<file path="src/rtl/dir_txn_sequencer.sv">
// Directory read-modify-write sequencer: one coherence transaction at a time, lookup -> update -> response.
// Optional wait-state watchdog enabled by defining DIR_SEQ_TIMEOUT_EN.
`ifndef NUM_L1_CACHES
`define NUM_L1_CACHES 4
`endif
`ifndef WADDR
`define WADDR 16
`endif
`ifndef DIR_STATE_INVALID
`define DIR_STATE_INVALID 3'd0
`endif
`ifndef DIR_STATE_SHARED
`define DIR_STATE_SHARED 3'd1
`endif
`ifndef DIR_STATE_EXCLUSIVE
`define DIR_STATE_EXCLUSIVE 3'd2
`endif

module dir_txn_sequencer #(
    parameter int unsigned NUM_L1 = `NUM_L1_CACHES,
    parameter int unsigned AW     = `WADDR
`ifdef DIR_SEQ_TIMEOUT_EN
    , parameter int unsigned TIMEOUT_CYCLES = 255
`endif
) (
    input  logic              clk,
    input  logic              rst_n,
    input  logic              req_valid,
    output logic              req_ready,
    input  logic [AW-1:0]     req_addr,
    input  logic [NUM_L1-1:0] req_src,
    input  logic [1:0]        req_op,
    output logic              lookup_req,
    output logic [AW-1:0]     lookup_addr,
    input  logic              lookup_valid,
    input  logic [2:0]        lookup_state,
    input  logic [NUM_L1-1:0] lookup_presence,
    input  logic [NUM_L1-1:0] lookup_tip_state,
    output logic              update_req,
    output logic [AW-1:0]     update_addr,
    output logic [2:0]        update_state,
    output logic [NUM_L1-1:0] update_presence,
    output logic [NUM_L1-1:0] update_tip_state,
    input  logic              update_done,
    output logic              resp_valid,
    input  logic              resp_ready,
    output logic [NUM_L1-1:0] resp_probe_mask,
    output logic [2:0]        resp_state,
    output logic              resp_err
);
    localparam logic [1:0] OP_ACQ_B = 2'd0;
    localparam logic [1:0] OP_ACQ_T = 2'd1;
    localparam logic [1:0] OP_REL   = 2'd2;

    typedef enum logic [2:0] {IDLE, LK_REQ, LK_WAIT, UPD_REQ, UPD_WAIT, RESP} state_t;

    state_t             state;
    logic [AW-1:0]      addr_q;
    logic [NUM_L1-1:0]  src_q;
    logic [1:0]         op_q;
    logic [NUM_L1-1:0]  probe_c;
    logic [NUM_L1-1:0]  npres_c;
    logic [NUM_L1-1:0]  ntip_c;
    logic [2:0]         nstate_c;

    // The stored line state is fully implied by presence/tip, so the directory's copy is not needed.
    logic unused_lookup_state;
    assign unused_lookup_state = ^lookup_state;

`ifdef DIR_SEQ_TIMEOUT_EN
    localparam int unsigned CW = ($clog2(TIMEOUT_CYCLES + 1) > 8) ? $clog2(TIMEOUT_CYCLES + 1) : 8;
    logic [CW-1:0] cnt;
    logic          expired_c;
    assign expired_c = (cnt == CW'(TIMEOUT_CYCLES - 1));
`endif

    // Next directory entry and probe set from the lookup result.
    always_comb begin
        probe_c = '0;
        npres_c = lookup_presence;
        ntip_c  = lookup_tip_state;
        case (op_q)
            OP_ACQ_B: begin
                probe_c = lookup_tip_state & ~src_q;
                npres_c = lookup_presence | src_q;
                ntip_c  = lookup_tip_state & src_q;
            end
            OP_ACQ_T: begin
                probe_c = lookup_presence & ~src_q;
                npres_c = src_q;
                ntip_c  = src_q;
            end
            OP_REL: begin
                npres_c = lookup_presence & ~src_q;
                ntip_c  = lookup_tip_state & ~src_q;
            end
            default: ntip_c = lookup_tip_state & ~src_q;
        endcase
        if (npres_c == '0)
            nstate_c = 3'(`DIR_STATE_INVALID);
        else if (ntip_c != '0)
            nstate_c = 3'(`DIR_STATE_EXCLUSIVE);
        else
            nstate_c = 3'(`DIR_STATE_SHARED);
    end

    always_ff @(posedge clk) begin
        if (!rst_n) begin
            state            <= IDLE;
            addr_q           <= '0;
            src_q            <= '0;
            op_q             <= '0;
            req_ready        <= 1'b1;
            lookup_req       <= 1'b0;
            lookup_addr      <= '0;
            update_req       <= 1'b0;
            update_addr      <= '0;
            update_state     <= '0;
            update_presence  <= '0;
            update_tip_state <= '0;
            resp_valid       <= 1'b0;
            resp_probe_mask  <= '0;
            resp_state       <= '0;
            resp_err         <= 1'b0;
`ifdef DIR_SEQ_TIMEOUT_EN
            cnt              <= '0;
`endif
        end else begin
            lookup_req <= 1'b0;
            update_req <= 1'b0;
`ifdef DIR_SEQ_TIMEOUT_EN
            cnt        <= '0;
`endif
            case (state)
                IDLE: if (req_valid) begin
                    addr_q    <= req_addr;
                    src_q     <= req_src;
                    op_q      <= req_op;
                    req_ready <= 1'b0;
                    if ($onehot(req_src)) begin
                        lookup_req  <= 1'b1;
                        lookup_addr <= req_addr;
                        state       <= LK_REQ;
                    end else begin
                        resp_valid      <= 1'b1;
                        resp_err        <= 1'b1;
                        resp_probe_mask <= '0;
                        resp_state      <= 3'(`DIR_STATE_INVALID);
                        state           <= RESP;
                    end
                end
                LK_REQ: state <= LK_WAIT;
                LK_WAIT: begin
                    if (lookup_valid) begin
                        update_req       <= 1'b1;
                        update_addr      <= addr_q;
                        update_state     <= nstate_c;
                        update_presence  <= npres_c;
                        update_tip_state <= ntip_c;
                        resp_probe_mask  <= probe_c;
                        resp_state       <= nstate_c;
                        state            <= UPD_REQ;
                    end
`ifdef DIR_SEQ_TIMEOUT_EN
                    else if (expired_c) begin
                        resp_valid      <= 1'b1;
                        resp_err        <= 1'b1;
                        resp_probe_mask <= '0;
                        resp_state      <= 3'(`DIR_STATE_INVALID);
                        state           <= RESP;
                    end else
                        cnt <= cnt + CW'(1);
`endif
                end
                UPD_REQ: state <= UPD_WAIT;
                UPD_WAIT: begin
                    if (update_done) begin
                        resp_valid <= 1'b1;
                        resp_err   <= 1'b0;
                        state      <= RESP;
                    end
`ifdef DIR_SEQ_TIMEOUT_EN
                    else if (expired_c) begin
                        resp_valid      <= 1'b1;
                        resp_err        <= 1'b1;
                        resp_probe_mask <= '0;
                        resp_state      <= 3'(`DIR_STATE_INVALID);
                        state           <= RESP;
                    end else
                        cnt <= cnt + CW'(1);
`endif
                end
                RESP: if (resp_ready) begin
                    resp_valid <= 1'b0;
                    resp_err   <= 1'b0;
                    req_ready  <= 1'b1;
                    state      <= IDLE;
                end
                default: state <= IDLE;
            endcase
        end
    end
endmodule

</file>
<file path="config.mk">
export PLATFORM = ihp-sg13g2
export DESIGN_NAME = dir_txn_sequencer
export DESIGN_NICKNAME = d
export VERILOG_FILES = /design/src/rtl/dir_txn_sequencer.sv
export SDC_FILE = /design/constraint.sdc
export NUM_CORES = 1
export LEC_CHECK = 0
export BUFFER_PORTS_ARGS = -buffer_cell sg13g2_buf_2
export CORE_MARGIN = 17
export CORE_UTILIZATION = 53
export CTS_CLUSTER_DIAMETER = 200
export CTS_CLUSTER_SIZE = 6
export DETAILED_ROUTE_END_ITERATION = 12
export PLACE_DENSITY = 0.88
export SKIP_CTS_REPAIR_TIMING = 1
export SLEW_MARGIN = 20
export SYNTH_ARGS = -nofsm -noshare
export SYNTH_HDL_FRONTEND = slang
export SYNTH_SLANG_ARGS = --single-unit
</file>
<file path="constraint.sdc">
create_clock -name clk -period 1.4 [get_ports clk]
set_input_delay 0.28 -clock clk [delete_from_list [all_inputs] [get_ports clk]]
set_output_delay 0.28 -clock clk [all_outputs]
set_load 0.005 [all_outputs]
</file>
==> results of run 1 <==
layout by cell type (no fill, tap or decap), drive strengths merged, types with 3 or more instances in the layout:
| master | count |
|---|---|
| tiehi | 78 |
| dfrbpq | 78 |
| buf | 154 |
| nor2 | 15 |
| inv | 6 |
| and2 | 27 |
| nand2b | 26 |
| nor3 | 10 |
| a221oi | 3 |
| a21oi | 68 |
| nor2b | 12 |
| nand2 | 55 |
| o21ai | 20 |
| mux2 | 24 |
| nand3 | 7 |
| a22oi | 4 |
kinds of logic after synthesis:
kind of cell	Yosys count	share of synthesized area, %
AOI/OAI and AO/OA	97	13.4
xor gates and xnor gates	2	0.423
buffers and inverters	34	3.92
DFF	78	55.7
muxes	24	6.35
other	2	0.212
and+or+nand+nor	161	20.0
final timing paths:
kind	start	end	slack [ps]	cells past startpoint
setup / recovery	state[0]$_SDFFE_PN0P_	lookup_addr[1]$_SDFFE_PN0P_	150	8
hold / removal	req_addr[2]	lookup_addr[2]$_SDFFE_PN0P_	130	3
setup reg to reg	state[0]$_SDFFE_PN0P_	lookup_addr[1]$_SDFFE_PN0P_	150	8
hold reg to reg	addr_q[15]$_SDFFE_PN0P_	update_addr[15]$_SDFFE_PN0P_	300	2
synth_stat cells, types with 2 or more instances:
cell and count:
dfrbpq_1 78, a21oi_1 67, nand2_1 55, and2_1 27, nand2b_1 26, mux2_1 24, buf_1 23, o21ai_1 20
nor2_1 15, nor2b_1 12, nor3_1 10, nand3_1 7, a22oi_1 4, buf_2 4, inv_1 4, a221oi_1 3
buf_4 3, a21o_1 2, nand3b_1 2, or3_1 2, xnor2_1 2
layout make-up:
| class | instances | area [um^2] | area share, % |
|---|---|---|---|
| tie | 80 | 581 | 6.62 |
| clock buffer | 17 | 392 | 4.47 |
| clock inverter | 2 | 10.9 | 0.124 |
| inverter | 4 | 21.8 | 0.248 |
| sequential | 78 | 3820 | 43.5 |
| multi-input combinational | 284 | 2750 | 31.4 |
| timing repair buffer | 137 | 1200 | 13.6 |
where the power goes:
part | internal [mW] | switching [mW]
combinational | 0.623 | 0.610
clock | 0.864 | 0.560
sequential | 3.40 | 0.131
total | 4.89 | 1.30
per-layer routing:
metal   global-route usage (%)  vias up  part of all wire [%]  routed length [um]
Metal5                       0        -                     0                   0
Metal3                    12.4       86                    40                5390
Metal2                    24.0     1382                    56                7500
Metal4                       0        0                   3.8                 512
Metal1                       -     1735                     -                   -
sequential cells by signal, indices dropped and copies added, names as in the netlist:
name              cells
update_state          2
src_q                 4
req_ready             1
resp_err              1
lookup_addr          16
resp_probe_mask       4
update_presence       4
update_tip_state      4
op_q                  2
update_addr          16
update_req            1
lookup_req            1
resp_valid            1
state                 3
resp_state            2
addr_q               16
worst max-delay path: cells and delay by family, from the launching register on:
kind	cells	cell delay (ps)
buffers and inverters	3	380
and+or+nand+nor	3	330
AOI/OAI and AO/OA	2	220
DFF	1	200
==> metrics.md, run 1 <==
| Metric | Value |
|---|---|
| Status | `finished, violations left` |
| Violated checks | `fanout limit` |
| Critical Path Fanout Max | `8` |
| Yosys cell types | `29` |
| DRC Markers | `0` |
| 1st-pass router iterations | `4` |
| Layout fillers | `593` |
| Critical Path AT | `1460 ps` |
| WL/cell | `22.3 um` |
| Num CTS Buffers | `17` |
| Pre-CTS worst setup slack | `-113 ps` |
| Minimum clock period after layout | `1250 ps` |
| Worst path max stage delay | `200 ps` |
| Final Hold Vio Count | `0` |
| Final TNS setup | `0 ps` |
| Vias in the first global route | `3405` |
| Gr ovfl total | `0` |
| Max cap viols | `0` |
| Crit-path most repeated cell | `buf_1` |
| Yosys top cell by area | `dfrbpq_1` |
| Routed Wire Length | `13400 um` |
| Layout area overhead | `28.0%` |
| Slowest-stage cell, CP | `dfrbpq_1` |
| Critical path class | `reg -> reg` |
| CTS tree | `built` |
| Most used DFF post-synth | `dfrbpq_1` |
| Post-synthesis instance area | `6860 um^2` |
| Least-Margin Pin Slew | `279 ps` |
| Tcrit/Tclk final | `89.6%` |
| Synthesized instance count | `398` |
| # clock sinks | `78` |
| Die W | `148 um` |
| Placed instance count | `582` |
| Max-slew violation count | `0` |
| Syn Area/Cell | `17.2 um^2` |
| DR iter-0 viols | `277` |
| Die area | `21800 um^2` |
| Final instance area | `8780 um^2` |
| Max VDD drop | `10.1 mV` |
| Total core area | `12400 um^2` |
| Initial Util | `55.2%` |
| Global Route Usage Sum | `8.76%` |
| Rows | `29` |
| Vias | `3203` |
| Diode count | `0` |
| Reg clk slew, reported paths | `30 ps` |
| Post-route ant nets | `0` |
| Register area share after synthesis | `55.7%` |
| CP endpoint kind | `register` |
| Startpoint types | `register` |
| Finished Layout Cells | `602` |
| Io pins | `94` |
| Static leakage | `277 nW` |
| Yosys warns | `1` |
| Placement Cell Area | `8360 um^2` |
| Vias per inst | `5.32` |
| H-tree depth reported by CTS | `4` |
| RSZ-0062 raised after global routing | `no` |
| # setup viols final | `0` |
| Top-area cell type share of the netlist area | `55.7%` |
| Synthesized flop and latch total | `78` |
| Initial antenna violation count | `0` |
| CTS root buf | `buf_4` |
| Placer Congestion | `0.509` |
| Power Dens Cells | `705 nW/um^2` |
| HP Class | `in -> reg` |
| Share of layout cells above drive strength 1 | `19.1%` |
| Tot Pwr | `6.19 mW` |
| Final hold slack | `131 ps` |
| Buffers on Ports | `88` |
| Dominant cells by area after synthesis | `dfrbpq_1 (56%), a21oi_1 (8.9%), mux2_1 (6.4%)` |
| Data required, critical path | `1600 ps` |
| Post-Route Utilization | `70.7%` |
| CP Cell Sequence | `nor2_1 -> nand3b_1 -> a21oi_2 -> buf_8 -> buf_1 -> buf_1 -> nand2_1 -> a21oi_1` |
| Final setup margin | `146 ps` |
| CTS Buffer Depth | `2` |
| First-pass GRT wire length | `21700 um` |
| Detailed Place HPWL | `10800 um` |
| FMAX | `797 MHz` |
| Max-fanout violation count | `1` |
| Tap cells | `0` |
| Slew margin rel. | `88.9%` |
| Clock insertion delay at the later pin of the skew report | `330 ps` |
| Nets | `641` |
| Largest net degree at the start of global routing | `17` |
| Height of the die | `148 um` |
| Clk_skew | `3.07 ps` |
No activity file was read; power rests on OpenSTA's default activity.
==> inputs of run 2 (changes only) <==
- CORE_ASPECT_RATIO: unset -> 2
- CORE_UTILIZATION: 53 -> 45
- PLACE_DENSITY: 0.88 -> 0.77
==> run 2 against run 1 <==
Net effect:
- the flow still finishes with violations (fanout limit)
- core utilization fell by 9.2 points
- non-clock buffer count decreased by 4
- power is 16% higher
- largest cell class unchanged
- highest routed layer unchanged
==> metrics.md, run 2 (synthesized netlist as in run 1, its figures left out) <==
| Metric | Value |
|---|---|
| H-tree depth reported by CTS | `4` |
| Clk_skew | `9.35 ps` |
| Nets | `637` |
| Hold path startpoint | `req_addr[6]` |
| Reg clk slew, reported paths | `30 ps` |
| Layout fillers | `791` |
| CTS tree | `built` |
| 1st-pass router iterations | `4` |
| Multi-input gate area | `2750 um^2` |
| Global Route Usage Sum | `7.81%` |
| Final TNS setup | `0 ps` |
| Post-route ant nets | `0` |
| Violated checks | `fanout limit` |
| DRC Markers | `0` |
| Largest net degree at the start of global routing | `17` |
| Least-Margin Pin Slew | `270 ps` |
| CTS Buffer Depth | `2` |
| Power Dens Cells | `789 nW/um^2` |
| GRT Metal3 Usage | `9.77%` |
| Routed Wire Length | `14000 um` |
| WL/cell | `23.4 um` |
| Top Registers | `addr_q x16, lookup_addr x16, update_addr x16` |
| Critical Path AT | `1380 ps` |
| Final hold slack | `173 ps` |
| Critical path class | `reg -> reg` |
| Rows | `45` |
| Commonest non-fill, non-tap cells in the layout | `buf_2 (93), dfrbpq_1 (78), tiehi (78), a21oi_1 (67), nand2_1 (55)` |
| Vias in the first global route | `3204` |
| Final Hold Vio Count | `0` |
| Height of the die | `209 um` |
| Layout area overhead | `32.5%` |
| Die area | `25300 um^2` |
| Diode count | `0` |
| Final instance area | `9080 um^2` |
| Most common cell after layout, fill and taps aside | `buf_2` |
| R2r startpoint | `state[0]$_SDFFE_PN0P_` |
| Status | `finished, violations left` |
| Startpoint types | `register` |
| Metal4 Use GR | `0.291%` |
| Gr ovfl total | `0` |
| Vias | `3278` |
| First-pass GRT wire length | `21500 um` |
| DR iter-0 viols | `222` |
| Max cap viols | `0` |
| Slew margin rel. | `89.2%` |
| Max VDD drop | `23.9 mV` |
| Total core area | `14800 um^2` |
| Max-slew violation count | `0` |
| Storage cell area | `3820 um^2` |
| Crit path from | `state[0]$_SDFFE_PN0P_` |
| Minimum clock period after layout | `1210 ps` |
| Tcrit/Tclk final | `86.4%` |
| Max-fanout violation count | `1` |
| FMAX | `827 MHz` |
| Io pins | `94` |
| Tap cells | `0` |
| Critical Path Fanout Max | `7` |
| Slowest-stage cell, CP | `nand3b_1` |
| Num CTS Buffers | `17` |
| Detailed Place HPWL | `11300 um` |
| Worst path max stage delay | `230 ps` |
| HP Class | `in -> reg` |
| Initial antenna violation count | `0` |
| Vias per inst | `5.48` |
| Data required, critical path | `1570 ps` |
| Placer Congestion | `0.511` |
| RSZ-0062 raised after global routing | `no` |
| Metal2 Use GR | `22.6%` |
| Buffers on Ports | `88` |
| Die W | `121 um` |
| # setup viols final | `0` |
| CTS root buf | `buf_8` |
| Initial Util | `46.4%` |
| Static leakage | `407 nW` |
| CP Cell Sequence | `nor2_1 -> nand3b_1 -> a21oi_2 -> buf_4 -> buf_1 -> nand2b_1 -> a21oi_1` |
| Gr busiest metal | `Metal2` |
| Placement Cell Area | `8320 um^2` |
| Clock insertion delay at the later pin of the skew report | `290 ps` |
| CP endpoint kind | `register` |
| Share of layout cells above drive strength 1 | `19.1%` |
| # clock sinks | `78` |
[run 2: critical path, delay by kind of cell (launching register included)]
kind / cells / cell delay, ps
and+or+nand+nor: 3 / 430
buffers and inverters: 2 / 270
DFF: 1 / 200
AOI/OAI and AO/OA: 2 / 200
[run 2: stage by stage]
step	power, mW	setup WS [ps]	instances	utilization, %
after floorplan	4.42	270	476	-
after global placement	4.73	108	579	56.3
after detailed placement	4.77	83.1	579	56.3
after CTS	7.20	180	598	61.5
after global routing	7.43	67.3	598	61.5
final	7.17	191	598	61.5
[run 2: routing by layer]
layer / vias to the layer above / wire length [um]
Metal2: 1446 / 8460
Metal5: - / 0
Metal1: 1734 / -
Metal4: 0 / 553
Metal3: 98 / 4960
[run 2: where the power goes]
part	switching, mW	internal [mW]
registers	0.132	3.41
clock network	0.699	1.71
logic	0.606	0.613
[run 2: final cells by class]
| class | count | area share [%] |
|---|---|---|
| clock buffers | 17 | 8.25 |
| inverters | 4 | 0.240 |
| repair buffers | 133 | 12.6 |
| flip-flops and latches | 78 | 42.1 |
| tie cells | 80 | 6.39 |
| multi-input cells | 284 | 30.3 |
| clock inverters | 2 | 0.120 |
[run 2: worst paths after layout]
kind                                       end  slack (ps)  cells after the start
hold reg to reg   update_addr[14]$_SDFFE_PN0P_         290                      2
setup / recovery  lookup_addr[11]$_SDFFE_PN0P_         190                      7
setup reg to reg  lookup_addr[11]$_SDFFE_PN0P_         190                      7
hold / removal     lookup_addr[6]$_SDFFE_PN0P_         170                      3
==> inputs of run 3 (changes only) <==
--- a/config.mk
+++ b/config.mk
@@ -14,3 +14,4 @@
 export DETAILED_ROUTE_END_ITERATION = 12
-export PLACE_DENSITY = 0.77
+export PLACE_DENSITY_LB_ADDON = 0.15
+export RECOVER_POWER = 50
 export SKIP_CTS_REPAIR_TIMING = 1
==> constraint.sdc (replaced) <==
create_clock -name clk -period 1.4 [get_ports clk]
set_input_delay 0.07 -clock clk [delete_from_list [all_inputs] [get_ports clk]]
set_output_delay 0.07 -clock clk [all_outputs]
set_load 0.005 [all_outputs]
==> run 3 against run 2 <==
Net effect:
- the run still ends with fanout limit unresolved
- cell count up 2.7%
- design area is 2.0% higher
- setup slack lost 38 ps
- non-clock buffer count up 16
- register-to-register slack worse by 40 ps
- power increased by 0.45%
- die area is the same
- combinational power about the same
- routed wire length grew 2.9%
- critical path depth down 1
==> metrics.md, run 3 (synthesized netlist as in run 1, its figures left out) <==
| Metric | Value |
|---|---|
| Status | `finished, violations left` |
| Violated checks | `fanout limit` |
| Detailed Place HPWL | `11500 um` |
| Most common cell after layout, fill and taps aside | `buf_1` |
| Static leakage | `397 nW` |
| DR iter-0 viols | `192` |
| Vias per inst | `5.34` |
| CTS root buf | `buf_8` |
| Placement Cell Area | `8320 um^2` |
| # setup viols final | `0` |
| Critical Path Fanout Max | `8` |
| Layout fillers | `785` |
| Tap cells | `0` |
| DRC Markers | `0` |
| Final hold slack | `33.4 ps` |
| First-pass GRT wire length | `21700 um` |
| Tot Pwr | `7.20 mW` |
| Diode count | `0` |
| H-tree depth reported by CTS | `4` |
| Critical Path AT | `1430 ps` |
| Routed Wire Length | `14400 um` |
| Buffers on Ports | `88` |
| Rows | `45` |
| Minimum clock period after layout | `1250 ps` |
| Layout area overhead | `35.1%` |
| Critical R2R Capture | `update_presence[2]$_SDFFE_PN0P_` |
| Post-Route Utilization | `62.7%` |
| Hold path startpoint | `req_op[0]` |
| Num CTS Buffers | `17` |
| Power Dens Cells | `777 nW/um^2` |
| Critical path class | `reg -> reg` |
| Top Registers | `addr_q x16, lookup_addr x16, update_addr x16` |
| Startpoint types | `register` |
| Least-Margin Pin Slew | `307 ps` |
| Max-fanout violation count | `1` |
| R2r startpoint | `state[2]$_SDFFE_PN0P_` |
| Max-slew violation count | `0` |
| Initial Util | `46.4%` |
| Vias in the first global route | `3173` |
| Post-route ant nets | `0` |
| Share of layout cells above drive strength 1 | `9.61%` |
| Nets | `653` |
| Max cap viols | `0` |
| 1st-pass router iterations | `4` |
| Height of the die | `209 um` |
| Data required, critical path | `1580 ps` |
| Reg2reg path depth | `6` |
| Tcrit/Tclk final | `89.1%` |
| Gr ovfl total | `0` |
| Final TNS setup | `0 ps` |
| WL/cell | `23.4 um` |
| CP endpoint kind | `register` |
| Final Hold Vio Count | `0` |
| Clock insertion delay at the later pin of the skew report | `300 ps` |
| Commonest non-fill, non-tap cells in the layout | `buf_1 (92), dfrbpq_1 (78), tiehi (78), a21oi_1 (67), nand2_1 (55)` |
| Die area | `25300 um^2` |
| RSZ-0062 raised after global routing | `no` |
| Final instance area | `9260 um^2` |
| Slew margin rel. | `87.8%` |
| Initial antenna violation count | `0` |
| Clk_skew | `7.58 ps` |
| # clock sinks | `78` |
| Placer Congestion | `0.532` |
| R2R Setup Slk | `150 ps` |
| Global Route Usage Sum | `7.99%` |
| Max VDD drop | `11.5 mV` |
| Cell count of the worst hold path | `3` |
| Hold path endpoint | `op_q[0]$_SDFFE_PN0P_` |
| Io pins | `94` |
| HP Class | `in -> reg` |
| Reg clk slew, reported paths | `30 ps` |
| CTS tree | `built` |
| Die W | `121 um` |
| Largest net degree at the start of global routing | `17` |
| Vias | `3278` |
| Total core area | `14800 um^2` |
| CTS Buffer Depth | `2` |
| FMAX | `802 MHz` |
==> run 3: worst max path at each step <==
stage | cells after the start | endpoint | startpoint
global route | 6 | update_presence[2]$_SDFFE_PN0P_ | state[2]$_SDFFE_PN0P_
finish | 6 | update_presence[2]$_SDFFE_PN0P_ | state[2]$_SDFFE_PN0P_
CTS | 6 | update_presence[2]$_SDFFE_PN0P_ | state[2]$_SDFFE_PN0P_
floorplan | 5 | op_q[0]$_SDFFE_PN0P_ | state[0]$_SDFFE_PN0P_
detailed placement | 6 | update_presence[2]$_SDFFE_PN0P_ | state[2]$_SDFFE_PN0P_
global placement | 6 | update_presence[2]$_SDFFE_PN0P_ | state[2]$_SDFFE_PN0P_
==> run 3: layout make-up <==
class | instances | area (um^2) | area share, %
Sequential cell | 78 | 3820 | 41.2
Multi-Input combinational cell | 284 | 2750 | 29.7
Timing Repair Buffer | 149 | 1330 | 14.3
Clock buffer | 17 | 749 | 8.09
Tie cell | 80 | 581 | 6.27
Inverter | 4 | 21.8 | 0.235
Clock inverter | 2 | 10.9 | 0.118
==> run 3: layer usage <==
layer   share of wire, %  wire, um  vias to the layer above  track usage (%)
Metal1                 -         -                     1766                -
Metal5                 0         0                        -                0
Metal4               2.5       366                        0                0
Metal2                62      8910                     1434             23.4
Metal3                35      5090                       78             9.96
==> run 3: power by group <==
group	switching [mW]	internal, mW
clock network	0.725	1.71
logic	0.613	0.617
registers	0.127	3.41
==> run 3: critical path, cell delays in order (launching register included) <==
cell	delay, ps
dfrbpq_1	230
nand2b_1	140
or2_1	220
buf_1	160
nor3_1	240
a21oi_1	80
nor2_1	60
==> run 3: through the flow <==
step / setup WS [ps] / cells
2_1_floorplan: 270 / 476
3_3_place_gp: 174 / 578
3_5_place_dp: 160 / 578
4_1_cts: 150 / 597
5_1_grt: 84.4 / 614
6_report: 153 / 614
